==> src/rtl/cache_access_ctrl.sv <==
// Round-robin front end for the shared word cache and backing RAM: lookup, dirty writeback, refill, replay.
// Hit: req sampled -> ack 3 cycles later; requesters hold req until ack, extra requests wait in place.
module cache_access_ctrl #(
  parameter int AW      = 32,
  parameter int DW      = 32,
  parameter int TIMEOUT = 255,
  parameter int CW      = 32
) (
  input  logic          clk,
  input  logic          rst,
  input  logic          i_req,
  input  logic [AW-1:0] i_addr,
  output logic          i_ack,
  output logic [DW-1:0] i_rdata,
  input  logic          d_req,
  input  logic          d_rw,
  input  logic [AW-1:0] d_addr,
  input  logic [DW-1:0] d_wdata,
  output logic          d_ack,
  output logic [DW-1:0] d_rdata,
  output logic          c_en,
  output logic [AW-1:0] c_addr,
  output logic          c_rw,
  output logic [DW-1:0] c_wdata,
  input  logic          c_hit,
  input  logic          c_dirty,
  input  logic [AW-1:0] c_victim_addr,
  input  logic [DW-1:0] c_rdata,
  output logic          c_fill,
  output logic          m_req,
  output logic          m_we,
  output logic [AW-1:0] m_addr,
  input  logic          m_ack,
  output logic          err,
  output logic [CW-1:0] hit_cnt,
  output logic [CW-1:0] miss_cnt
);

  localparam int TW = (TIMEOUT < 2) ? 1 : $clog2(TIMEOUT + 1);

  typedef enum logic [2:0] {IDLE, LOOKUP, CHECK, WB, REFILL, FILL, RESP} state_t;

  state_t        state, state_n;
  logic          sel_d;
  logic          last_d;
  logic          blk_i, blk_d;
  logic [AW-1:0] addr_q;
  logic          rw_q;
  logic [DW-1:0] wdata_q;
  logic [AW-1:0] victim_q;
  logic          replay;
  logic [TW-1:0] tcnt;

  logic          grant_v, grant_d, conflict;
  logic          req_i, req_d;
  logic          resp_ld, set_err;
  logic [DW-1:0] resp_val;
  logic          tmo;

  assign req_i = i_req & ~blk_i;
  assign req_d = d_req & ~blk_d;
  assign tmo   = (tcnt == TW'(TIMEOUT)) & ~m_ack;

  always_comb begin
    state_n  = state;
    grant_v  = 1'b0;
    grant_d  = 1'b0;
    conflict = 1'b0;
    resp_ld  = 1'b0;
    resp_val = c_rdata;
    set_err  = 1'b0;
    case (state)
      IDLE: begin
        if (req_i && req_d) begin
          grant_v  = 1'b1;
          grant_d  = ~last_d;
          conflict = 1'b1;
        end else if (req_i || req_d) begin
          grant_v = 1'b1;
          grant_d = req_d;
        end
        if (grant_v) state_n = LOOKUP;
      end
      LOOKUP: state_n = CHECK;
      CHECK: begin
        if (c_hit) begin
          resp_ld = 1'b1;
          state_n = RESP;
        end else if (replay) begin
          // refilled line still misses: give up on this access
          resp_ld  = 1'b1;
          resp_val = '0;
          set_err  = 1'b1;
          state_n  = RESP;
        end else if (c_dirty) begin
          state_n = WB;
        end else begin
          state_n = REFILL;
        end
      end
      WB, REFILL: begin
        if (m_ack) begin
          state_n = (state == WB) ? REFILL : FILL;
        end else if (tmo) begin
          resp_ld  = 1'b1;
          resp_val = '0;
          set_err  = 1'b1;
          state_n  = RESP;
        end
      end
      FILL:    state_n = LOOKUP;
      RESP:    state_n = IDLE;
      default: state_n = IDLE;
    endcase
  end

  always_ff @(posedge clk or posedge rst) begin
    if (rst) begin
      state    <= IDLE;
      sel_d    <= 1'b0;
      last_d   <= 1'b1;
      blk_i    <= 1'b0;
      blk_d    <= 1'b0;
      addr_q   <= '0;
      rw_q     <= 1'b0;
      wdata_q  <= '0;
      victim_q <= '0;
      replay   <= 1'b0;
      tcnt     <= '0;
      err      <= 1'b0;
      hit_cnt  <= '0;
      miss_cnt <= '0;
      i_rdata  <= '0;
      d_rdata  <= '0;
    end else begin
      state <= state_n;
      // just-acked requester still shows req for one cycle; keep it out of arbitration
      blk_i <= (state == RESP) & ~sel_d;
      blk_d <= (state == RESP) & sel_d;
      tcnt  <= (state_n != state) ? '0 : tcnt + TW'(1);
      if (grant_v) begin
        sel_d   <= grant_d;
        addr_q  <= grant_d ? d_addr : i_addr;
        rw_q    <= grant_d & d_rw;
        wdata_q <= grant_d ? d_wdata : '0;
        replay  <= 1'b0;
        if (conflict) last_d <= grant_d;
      end
      if (state == CHECK) begin
        victim_q <= c_victim_addr;
        if (!replay) begin
          if (c_hit) hit_cnt  <= hit_cnt + CW'(1);
          else       miss_cnt <= miss_cnt + CW'(1);
        end
      end
      if (state == FILL) replay <= 1'b1;
      if (set_err) err <= 1'b1;
      if (resp_ld) begin
        if (sel_d) d_rdata <= resp_val;
        else       i_rdata <= resp_val;
      end
    end
  end

  always_comb begin
    c_en    = (state == LOOKUP);
    c_addr  = addr_q;
    c_rw    = (state == LOOKUP) & rw_q;
    c_wdata = wdata_q;
    c_fill  = (state == FILL);
    m_req   = (state == WB) || (state == REFILL);
    m_we    = (state == WB);
    m_addr  = '0;
    if (state == WB)     m_addr = {victim_q[AW-1:4], 4'b0000};
    if (state == REFILL) m_addr = {addr_q[AW-1:4], 4'b0000};
    i_ack   = (state == RESP) & ~sel_d;
    d_ack   = (state == RESP) & sel_d;
  end

endmodule

==> config.mk <==
export PLATFORM = ihp-sg13g2
export DESIGN_NAME = cache_access_ctrl
export DESIGN_NICKNAME = d
export VERILOG_FILES = /design/src/rtl/cache_access_ctrl.sv
export SDC_FILE = /design/constraint.sdc
export NUM_CORES = 1
export LEC_CHECK = 0
export BUFFER_PORTS_ARGS = -buffer_cell sg13g2_buf_2
export CORE_UTILIZATION = 43
export CTS_CLUSTER_SIZE = 4
export DETAILED_ROUTE_END_ITERATION = 8
export HOLD_SLACK_MARGIN = 0.1
export PLACE_DENSITY = 0.72
export SLEW_MARGIN = 20
export SYNTH_ARGS = -nofsm -noshare
export SYNTH_HDL_FRONTEND = slang
export SYNTH_SLANG_ARGS = --single-unit
==> constraint.sdc <==
create_clock -name clk -period 6.4 [get_ports clk]
set_input_delay 0.32 -clock clk [delete_from_list [all_inputs] [get_ports clk]]
set_output_delay 0.32 -clock clk [all_outputs]
set_load 0.1 [all_outputs]
==> After elaboration in Yosys (flattened, before gate mapping) <==
Index checks and enable logic that the tools add are counted.
{ "totals": {"ff_bits": 242, "output_inout_bits": 232} }
{ "op_classes": {"muxes": 36, "n_eq_ne": 8, "n_reduce_logical": 11, "bitwise_logic": 14, "add_sub_neg": 3} }
{ "op_table": {"columns": ["operator", "count"], "rows": [
  ["$mux 32", 8],
  ["$add 32x1->32 const B", 2],
  ["$pmux 32 s2", 1],
  ["$mux 3", 6],
  ["$mux 1", 17],
  ["$pmux 3 s5", 1],
  ["$eq 3x3->1 const B", 3],
  ["$add 8x1->8 const B", 1],
  ["$eq 8x8->1 const B", 1],
  ["$mux 8", 1],
  ["$and 1x1->1", 7],
  ["$not 1->1", 7],
  ["$eq 3x2->1 const B", 2],
  ["$reduce_and 2->1", 3],
  ["$reduce_and 3->1", 2],
  ["$pmux 1 s2", 2],
  ["$eq 3x1->1 const B", 1],
  ["$logic_not 3->1", 1],
  ["$ne 3x3->1", 1],
  ["$logic_or 1x1->1", 2],
  ["$reduce_bool 2->1", 1],
  ["$reduce_or 2->1", 1],
  ["$logic_and 1x1->1", 1]
]} }

==> Logic depth before layout (Yosys ltp) <==
Gate-level depths: netlist of run 1.
{ "depth": {"ltp_word": 10, "depth_mapped": 9, "depth_no_buf": 5} }

==> Least setup slack after synthesis of run 1 <==
No wires, ideal clock.
{ "synth_path": {"path_kind": "register to output", "startpoint": "reg state[0]", "endpoint": "out c_rw", "stages_incl_launch_ff": 5, "t_arrival_ps": 1572, "slack_ps": 4508, "cell_sequence": "dfrbpq_1 buf_2 nor2b_1 nor2b_1 and2_1"} }
{ "synth_via": {"elab_chain_len": 2} }
{ "synth_lines": {"columns": ["item", "line", "text"], "rows": [
  ["from (decl)", "43", "state_t state, state_n;"],
  ["from (signal assigned)", "136", "state <= state_n;"],
  ["$eq 3x1->1", null, null],
  ["net c_en", "21", "output logic c_en,"],
  ["$and 1x1->1", "168", "c_rw = (state == LOOKUP) & rw_q;"],
  ["to (decl)", "23", "output logic c_rw,"]
]} }
The timed path passes the listed nets, and every way through them passes these cells.

==> Final worst setup path of run 1 <==
{ "layout_path": {"startpoint": "reg state[1]", "endpoint": "out m_addr[28]"} }
{ "layout_via": {"elab_chain_len": 3, "word_cells_on_any_way": 4} }
{ "layout_lines": {"columns": ["item", "line", "text"], "rows": [
  ["$eq 3x2->1", "174", "if (state == WB) m_addr = {victim_q[AW-1:4], 4'b0000};"],
  ["$mux 32", "174", null],
  ["$mux 32 *", "175", "if (state == REFILL) m_addr = {addr_q[AW-1:4], 4'b0000};"],
  ["to (decl)", "32", "output logic [AW-1:0] m_addr,"]
]} }
Mark *: on every way between the ends. The rest lies on a longest branch, timed or not.

==> results of run 1 <==
==> critical path, stage by stage, from the launching register on <==
cell and delay, ns:
dfrbpq_1 0.21, buf_1 0.18, nand3b_1 0.14, inv_1 0.10
buf_1 0.18, buf_1 0.21, buf_1 0.21, a22oi_1 0.12
inv_1 0.04, buf_2 0.22
==> cells by family after synthesis <==
group / count (synthesis) / synth area share
flops: 238 / 0.610
xor+xnor: 72 / 0.0547
buf+inv: 183 / 0.0731
mux: 28 / 0.0266
simple gates: 238 / 0.115
compound gates: 205 / 0.120
other cells: 1 / 0.000380
==> worst max path at each step <==
stage / from / endpoint / slack [ns] / cells past startpoint
2_1_floorplan: rst / blk_d / 1.85 / 1
3_3_place_gp: state[2] / i_rdata[18] / 4.43 / 10
3_5_place_dp: state[0] / i_rdata[31] / 4.41 / 9
4_1_cts: state[0] / m_addr[28] / 4.05 / 9
5_1_grt: state[0] / m_addr[8] / 3.91 / 9
6_report: state[1] / m_addr[28] / 4.08 / 9
==> final cells by class <==
class	instances	area share
clock buffer	81	0.137
clock inverter	1	0.000271
inverter	112	0.0228
multi-input combinational	543	0.226
sequential	238	0.436
tie	4	0.00109
timing repair buffer	519	0.178
==> placed cells by master, fill, tap and decap left out, types with 33 or more instances in the layout <==
master    synthesis  routed
buf_16            1      80
a22oi_1          95      95
o21ai_1          39      39
dfrbpq_1        238     238
xnor2_1          50      50
and2_1           76      76
a21o_1           66      66
nand2_1          33      33
buf_1            39      98
buf_2            15     391
inv_1           112     112
==> per-layer routing <==
layer / part of all wire / wire length [um] / vias up
Metal5: 0 / 0 / -
Metal4: 0.041 / 1910 / 0
Metal3: 0.43 / 20000 / 215
Metal2: 0.52 / 24100 / 4037
Metal1: - / - / 4507
==> per-stage QoR <==
stage                     worst slack (ns)  area, sq um
after CTS                             4.05        26700
after global routing                  3.91        26700
after global placement                4.43        22600
final                                 4.08        26700
after detailed placement              4.41        22600
after floorplan                       1.85        19100
==> flip-flops by register name, summed over array words and instances (netlist names) <==
register / flops
tcnt: 8
err: 1
hit_cnt: 32
d_rdata: 32
miss_cnt: 32
blk_i: 1
i_rdata: 32
c_wdata: 32
state: 3
victim_q: 28
last_d: 1
blk_d: 1
c_addr: 32
rw_q: 1
sel_d: 1
replay: 1
==> power groups by stage <==
| stage | clock network [uW] | registers, uW | logic (uW) |
|---|---|---|---|
| 6_report | 2440 | 2960 | 2750 |
| 5_1_grt | 2540 | 3000 | 2860 |
| 4_1_cts | 2470 | 2960 | 2750 |
| 3_5_place_dp | 0 | 2970 | 2740 |
| 3_3_place_gp | 0 | 2960 | 2710 |
| 2_1_floorplan | 0 | 4280 | 851 |
==> timing repair <==
item,4_1_cts,5_1_grt
endpoints found under the hold margin,25,5
hold buffers,25,5
gates resized for setup,0,0
==> impl_metrics.ini, run 1 <==
[status]
outcome = complete, but fails checks
failing_checks = max-fanout violations

[hold_path]
min_to = victim_q[13]
worst_hold_startpoint = c_victim_addr[13]
hold_depth = 2
worstHoldPathType = in -> reg

[power_and_ir_drop]
ir_drop_mv = 3.88
leakagePower_uw = 1.31
sw_frac_of_total = 0.366
clkPwrFrac = 0.300
share_comb_of_total_power = 0.337
power.internal_uw = 5160
power.total_uw = 8150
p_per_area_nw_per_um2 = 305
reported_net_switching_power_uw = 2980
seqPwrFrac = 0.363

[sta]
maxSlewViolCount = 0
relative_max_transition_margin = 0.795
fin_hold_ws_ns = 0.133
fin_tns_setup_ns = 0
final.period_utilization = 0.363
hold_viol = 0
setup_viol = 0
fin_worst_skew_ns = 0.00575
timing.fmax_mhz = 430
setup_repair_after_global_routing_missed_its_margin = no
tightest_slew_ns = 0.513
fanout_violations = 1
final.min_clock_period_ns = 2.32

[drt]
num_vias = 8759
route.detailed.drc = 0
wl_um = 46100
detail_route.wl_per_cell_um = 30.7
final_antenna_net_count = 0
drt_iter0_drcs = 492
viasPerCell = 5.85
firstDrtPassIters = 4

[clocking]
cts_made_buffers = 77
tritoncts = built
clk-insertion-delay-late_ns = 0.38
clockRootBuffer = buf_8
clkSlewWorstSetupHoldPaths_ns = 0.02
tritoncts_num_sinks = 238
cts_max_path_buffers = 3
clock_tree.htree_level_count = 4
post_cts.repair.setup_buffers = 0

[cells_and_area]
insertedDiodeCount = 0
layout.filler_cells = 2122
stdcell_count = 1498
drive_above_1_share = 0.321
num-nets-final = 1663
final-seq-area_sq_um = 11700
flow.area_growth_from_synthesis_pct = 40.0
multi_input_comb_area_sq_um = 6040
final_util = 0.612

[logic_synthesis]
synth.area.top_cells = dfrbpq_1, a22oi_1, a21o_1
yosys.area.top_type = dfrbpq_1
synthTopCellsByCount = dfrbpq_1, inv_1, a22oi_1
number_of_distinct_library_cell_variants_in_the_gate_level_netlist_after_synthesis = 36
synthDominantCellAreaShare = 0.610
ys_seq_elements = 238
synth.most_common_cell = dfrbpq_1
synthesis.instances = 965
ys.warnings.count = 1
dominantRegCellSynth = dfrbpq_1
average_size_of_a_mapped_cell_sq_um = 19.8
seq_total_area_yosys = 0.610
mapped_area_sq_um = 19100

[setup_path]
critPathMaxFanout = 8
worst_ep_required_time_ns = 6.08
worst_r2r_endpoint = i_rdata[15]
worst-r2r-setup-slack_ns = 4.40
startpoint_type = flop
cp-end-kind = output port
worstRegToRegCells = 10
critical_path_arrival_ns = 2.00
r2r-start = state[2]
critPathKind = reg -> out

[die]
dieArea_sq_um = 60400
floorplan.io_pins = 400
floorplan.core_area_sq_um = 43700
row_count = 55
die-height_um = 246
initial_utilization = 0.437
die_width_um = 246
taps = 0

[global_routing]
largest_net_degree_at_the_start_of_global_routing = 17
grtUsageTotal = 0.0992
grt_util_metal2 = 0.247
gr-usage-metal3 = 0.154
grt-busiest-layer = Metal2
grt_pass1_vias = 9125
grt_remaining_overflow = 0
grt_pass1_wl_um = 69400
groute.layer.metal4.usage = 0.00639
antenna_violations_before_repair = 0

[placement]
placedCellCount = 1386
detailedPlacementHpwl_um = 35700
io_buffers = 391
place_congestion = 0.601

[run]
drv_cap = 0
No activity file was read; power rests on OpenSTA's default activity.
==> run 2: changes to the inputs <==
- ABC_AREA: not set -> 1
- clock period: 6.4 -> 2.4 ns (I/O delays scaled with it)
==> impl_metrics.ini, run 2 <==
[status]
outcome = complete, but fails checks
failing_checks = max-fanout violations

[sta]
setup_repair_after_global_routing_missed_its_margin = no
relative_max_transition_margin = 0.834
setup_viol = 0
final.min_clock_period_ns = 2.21
fin_worst_skew_ns = 0.00869
fanout_violations = 1
final.period_utilization = 0.922
timing.fmax_mhz = 452
tightest_slew_ns = 0.417
maxSlewViolCount = 0
fin_tns_setup_ns = 0
fin_hold_ws_ns = 0.135
hold_viol = 0

[die]
floorplan.core_area_sq_um = 43800
die_width_um = 246
initial_utilization = 0.437
taps = 0
dieArea_sq_um = 60600
die-height_um = 246
row_count = 55
floorplan.io_pins = 400

[logic_synthesis]
synth.area.top_cells = dfrbpq_1, nand3_1, nand2_1
synthTopCellsByCount = dfrbpq_1, inv_1, nand2_1
synthesis.instances = 1112
seq_total_area_yosys = 0.609
mapped_area_sq_um = 19200
dominantRegCellSynth = dfrbpq_1
average_size_of_a_mapped_cell_sq_um = 17.2
number_of_distinct_library_cell_variants_in_the_gate_level_netlist_after_synthesis = 27
synth.most_common_cell = dfrbpq_1
yosys.area.top_type = dfrbpq_1
ys_seq_elements = 238
ys.warnings.count = 1
synthDominantCellAreaShare = 0.609

[clocking]
cts_max_path_buffers = 3
clk-insertion-delay-late_ns = 0.38
tritoncts_num_sinks = 238
clkSlewWorstSetupHoldPaths_ns = 0.02
post_cts.repair.setup_buffers = 0
tritoncts = built
clock_tree.htree_level_count = 4
cts_made_buffers = 77
clockRootBuffer = buf_8

[cells_and_area]
insertedDiodeCount = 0
layout.filler_cells = 1869
num-nets-final = 1973
final_cell_mix = buf_2, dfrbpq_1, inv_1, nand2_1, dlygate4sd3_1
layout.cells.most_common = buf_2
drive_above_1_share = 0.274
flow.area_growth_from_synthesis_pct = 53.9

[power_and_ir_drop]
leakagePower_uw = 1.21
sw_frac_of_total = 0.366
clkPwrFrac = 0.292
share_comb_of_total_power = 0.360
reported_net_switching_power_uw = 8180
seqPwrFrac = 0.347
ir_drop_mv = 19.2
power.internal_uw = 14100
p_per_area_nw_per_um2 = 757

[setup_path]
worstPathCellList = inv_1, nand2_1, inv_1, nand3b_1, inv_1, a21oi_1, buf_1, buf_1, buf_1, nand2_1, nand3_1, dlygate4sd3_1
critPathKind = reg -> reg
cpPeakStageDelay_ns = 0.42
crit_family = buffers and inverters
cp-end-kind = flop
worst_ep_required_time_ns = 2.65
worst_path_max_delay_cell = dlygate4sd3_1
critical_path_arrival_ns = 2.46
path_buf_inv = 7
critPathMaxFanout = 8
startpoint_type = flop

[drt]
firstDrtPassIters = 5
num_vias = 10400
route.detailed.drc = 0
final_antenna_net_count = 0
wl_um = 52500
drt_iter0_drcs = 688
detail_route.wl_per_cell_um = 29.1
viasPerCell = 5.74

[run]
drv_cap = 0

[global_routing]
grt_pass1_wl_um = 78700
grtUsageTotal = 0.112
antenna_violations_before_repair = 0
largest_net_degree_at_the_start_of_global_routing = 17
grt_remaining_overflow = 0
grt_pass1_vias = 10600

[placement]
place_congestion = 0.593
detailedPlacementHpwl_um = 36900
io_buffers = 391

[hold_path]
worstHoldPathType = in -> async
[run 2: area by class of cell]
cell class / instances / area [sq um] / share of cell area
Clock buffer: 81 / 3650 / 0.124
Clock inverter: 1 / 7.26 / 0.000246
Inverter: 173 / 945 / 0.0321
Multi-Input combinational cell: 639 / 6080 / 0.206
Sequential cell: 238 / 11700 / 0.396
Tie cell: 4 / 29.0 / 0.000985
Timing Repair Buffer: 672 / 7100 / 0.241
[run 2: power groups by stage]
stage	Combinational, uW	Sequential (uW)	Clock [uW]
after floorplan	2350	11000	0
after global placement	7250	7720	0
after detailed placement	7310	7750	0
after CTS	7940	7730	6550
after global routing	8400	7850	6760
final	8040	7750	6530
[run 2: logic make-up after synthesis]
| family | count (synthesis) | synth area share |
|---|---|---|
| AO/OA/AOI/OAI | 145 | 0.0690 |
| other | 1 | 0.000379 |
| multiplexers | 28 | 0.0265 |
| AND/OR/NAND/NOR | 412 | 0.181 |
| buffers and inverters | 234 | 0.0734 |
| flip-flops | 238 | 0.609 |
| XOR/XNOR | 54 | 0.0409 |
[run 2: stage by stage]
step / std cells / utilization / worst slack, ns / cell area (sq um) / power (uW)
after CTS: 1808 / 0.673 / 0.251 / 29500 / 22200
after detailed placement: 1564 / 0.529 / 0.351 / 23200 / 15100
after global routing: 1808 / 0.673 / 0.0330 / 29500 / 23000
final: 1808 / 0.673 / 0.186 / 29500 / 22300
after global placement: 1564 / 0.529 / 0.422 / 23200 / 15000
after floorplan: 1115 / - / 0.0336 / 19200 / 13400
[run 2: timing repair]
action / in CTS / in global routing
setup endpoints to repair: 0 / 1
resized for setup: 0 / 1
hold endpoints to repair: 161 / 0
hold buffers: 162 / 0
[run 2: path summary, 6_finish.rpt]
path,start,to,slack (ns),cells after the start
worst max-delay path,state[2],c_addr[11],0.19,12
worst min-delay path,rst,victim_q[13],0.14,3
worst max register to register,state[2],c_addr[11],0.19,12
worst min register to register,tcnt[0],tcnt[0],0.28,1
max in group asynchronous,rst,c_wdata[31],1.57,6
min in group clk,c_hit,hit_cnt[26],0.14,5
[run 2: per-layer routing]
metal | vias up | wire, um | track usage
Metal1 | 5141 | - | -
Metal2 | 4846 | 28900 | 0.299
Metal3 | 385 | 20900 | 0.157
Metal4 | 2 | 2730 | 0.00883
Metal5 | - | 43 | 0
[run 2: worst reg2reg max path: cells and delay by family, from the launching register on]
| kind | cells | stage delay [ns] |
|---|---|---|
| AOI/OAI and AO/OA | 1 | 0.32 |
| DFF | 1 | 0.24 |
| buffers and inverters | 7 | 1.28 |
| and+or+nand+nor | 4 | 0.25 |
==> run 3: changes to the inputs <==
- PLACE_DENSITY: 0.72 -> 0.71
==> impl_metrics.ini, run 3 (synthesis gave the netlist of run 2 again) <==
[status]
outcome = complete, but fails checks
failing_checks = max-fanout violations

[die]
row_count = 55
dieArea_sq_um = 60600
taps = 0
floorplan.core_area_sq_um = 43800
die_width_um = 246
initial_utilization = 0.437
floorplan.io_pins = 400
die-height_um = 246

[clocking]
clkSlewWorstSetupHoldPaths_ns = 0.02
tritoncts_num_sinks = 238
clk-insertion-delay-late_ns = 0.38
clockRootBuffer = buf_8
clock_tree.htree_level_count = 4
cts_made_buffers = 77
tritoncts = built
cts_max_path_buffers = 3

[drt]
num_vias = 10500
route.detailed.drc = 0
detail_route.wl_per_cell_um = 29.3
drt_iter0_drcs = 843
wl_um = 53100
final_antenna_net_count = 0
firstDrtPassIters = 5
viasPerCell = 5.76

[cells_and_area]
layout.cells.most_common = buf_2
flow.area_growth_from_synthesis_pct = 54.2
stdcell_count = 1815
final_cell_mix = buf_2, dfrbpq_1, inv_1
num-nets-final = 1980
drive_above_1_share = 0.271
insertedDiodeCount = 0

[setup_path]
worst-r2r-setup-slack_ns = 0.28
worst_ep_required_time_ns = 2.66
worst_r2r_endpoint = c_addr[14]
r2r-start = state[2]
capture_point_of_the_worst_path = c_addr[14]
worstRegToRegCells = 12
critical_path_arrival_ns = 2.39
cp-end-kind = flop
critical_path_start = state[2]
critPathMaxFanout = 8
startpoint_type = flop
critPathKind = reg -> reg

[power_and_ir_drop]
power.total_uw = 22400
leakagePower_uw = 1.19
ir_drop_mv = 18.8
reported_net_switching_power_uw = 8200
clkPwrFrac = 0.292
power.internal_uw = 14200
p_per_area_nw_per_um2 = 757
share_comb_of_total_power = 0.362
seqPwrFrac = 0.347
sw_frac_of_total = 0.367

[sta]
fanout_violations = 1
fin_tns_setup_ns = 0
final.min_clock_period_ns = 2.12
final.period_utilization = 0.885
hold_viol = 0
tightest_slew_ns = 0.300
setup_viol = 0
maxSlewViolCount = 0
fin_worst_skew_ns = 0.00663
setup_repair_after_global_routing_missed_its_margin = no
relative_max_transition_margin = 0.880
timing.fmax_mhz = 471
timing.final.ws_setup_ns = 0.276

[global_routing]
grtUsageTotal = 0.114
grt_remaining_overflow = 0
antenna_violations_before_repair = 0
grt_pass1_vias = 10500
grt_pass1_wl_um = 79600
largest_net_degree_at_the_start_of_global_routing = 17

[hold_path]
worstHoldPathType = in -> reg

[placement]
detailedPlacementHpwl_um = 36800
place_congestion = 0.591
io_buffers = 391
place_ws_ns = 0.377
placedCellCount = 1570

[run]
drv_cap = 0
run 3: repair_timing:
action / 4_1_cts / 5_1_grt
endpoints found under the hold margin: 163 / 0
gates resized for setup: 0 / 0
setup buffers: 0 / 0
hold buffers: 163 / 0
run 3: worst min-delay path by stage:
stage	slack [ns]	start	depth (start not counted)	endpoint
finish	0.12	c_hit	5	miss_cnt[0]
detailed placement	0.26	tcnt[0]	1	tcnt[0]
CTS	0.11	c_hit	5	miss_cnt[0]
global route	0.13	c_hit	5	miss_cnt[0]
global placement	0.26	tcnt[0]	1	tcnt[0]
floorplan	0.22	c_rdata[0]	2	d_rdata[0]
run 3: power by group through the flow:
stage,combinational (uW),clock (uW),sequential (uW)
6_report,8080,6520,7750
5_1_grt,8440,6750,7850
4_1_cts,7950,6560,7720
3_5_place_dp,7320,0,7750
3_3_place_gp,7280,0,7710
2_1_floorplan,2350,0,11000
run 3: layout make-up:
cell class | instances | area [sq um]
flip-flops and latches | 238 | 11700
repair buffers | 679 | 7160
tie cells | 4 | 29.0
inverters | 173 | 943
fillers | 1940 | 14300
clock buffers | 81 | 3650
clock inverters | 1 | 7.26
multi-input cells | 639 | 6080
run 3: worst max-delay path, cell delays in order (launching register included):
cell and delay (ns):
dfrbpq_1 0.24, inv_1 0.13, nand2_1 0.06, inv_1 0.05, nand3b_1 0.04, inv_1 0.05
a21oi_1 0.25, buf_1 0.21, buf_1 0.21, buf_1 0.21, nand2_1 0.11, nand3_1 0.08
dlygate4sd3_1 0.38
run 3: stage by stage:
stage	util	instance area (sq um)	hold slack, ns
after floorplan	-	19200	0.223
after global routing	0.674	29500	0.129
after global placement	0.530	23200	0.259
after detailed placement	0.530	23200	0.260
final	0.674	29500	0.117
after CTS	0.674	29500	0.107
run 3: per-layer routing:
metal / wire, um / global-route usage
Metal5: 2 / 0
Metal2: 28600 / 0.302
Metal3: 21600 / 0.162
Metal4: 2950 / 0.00811
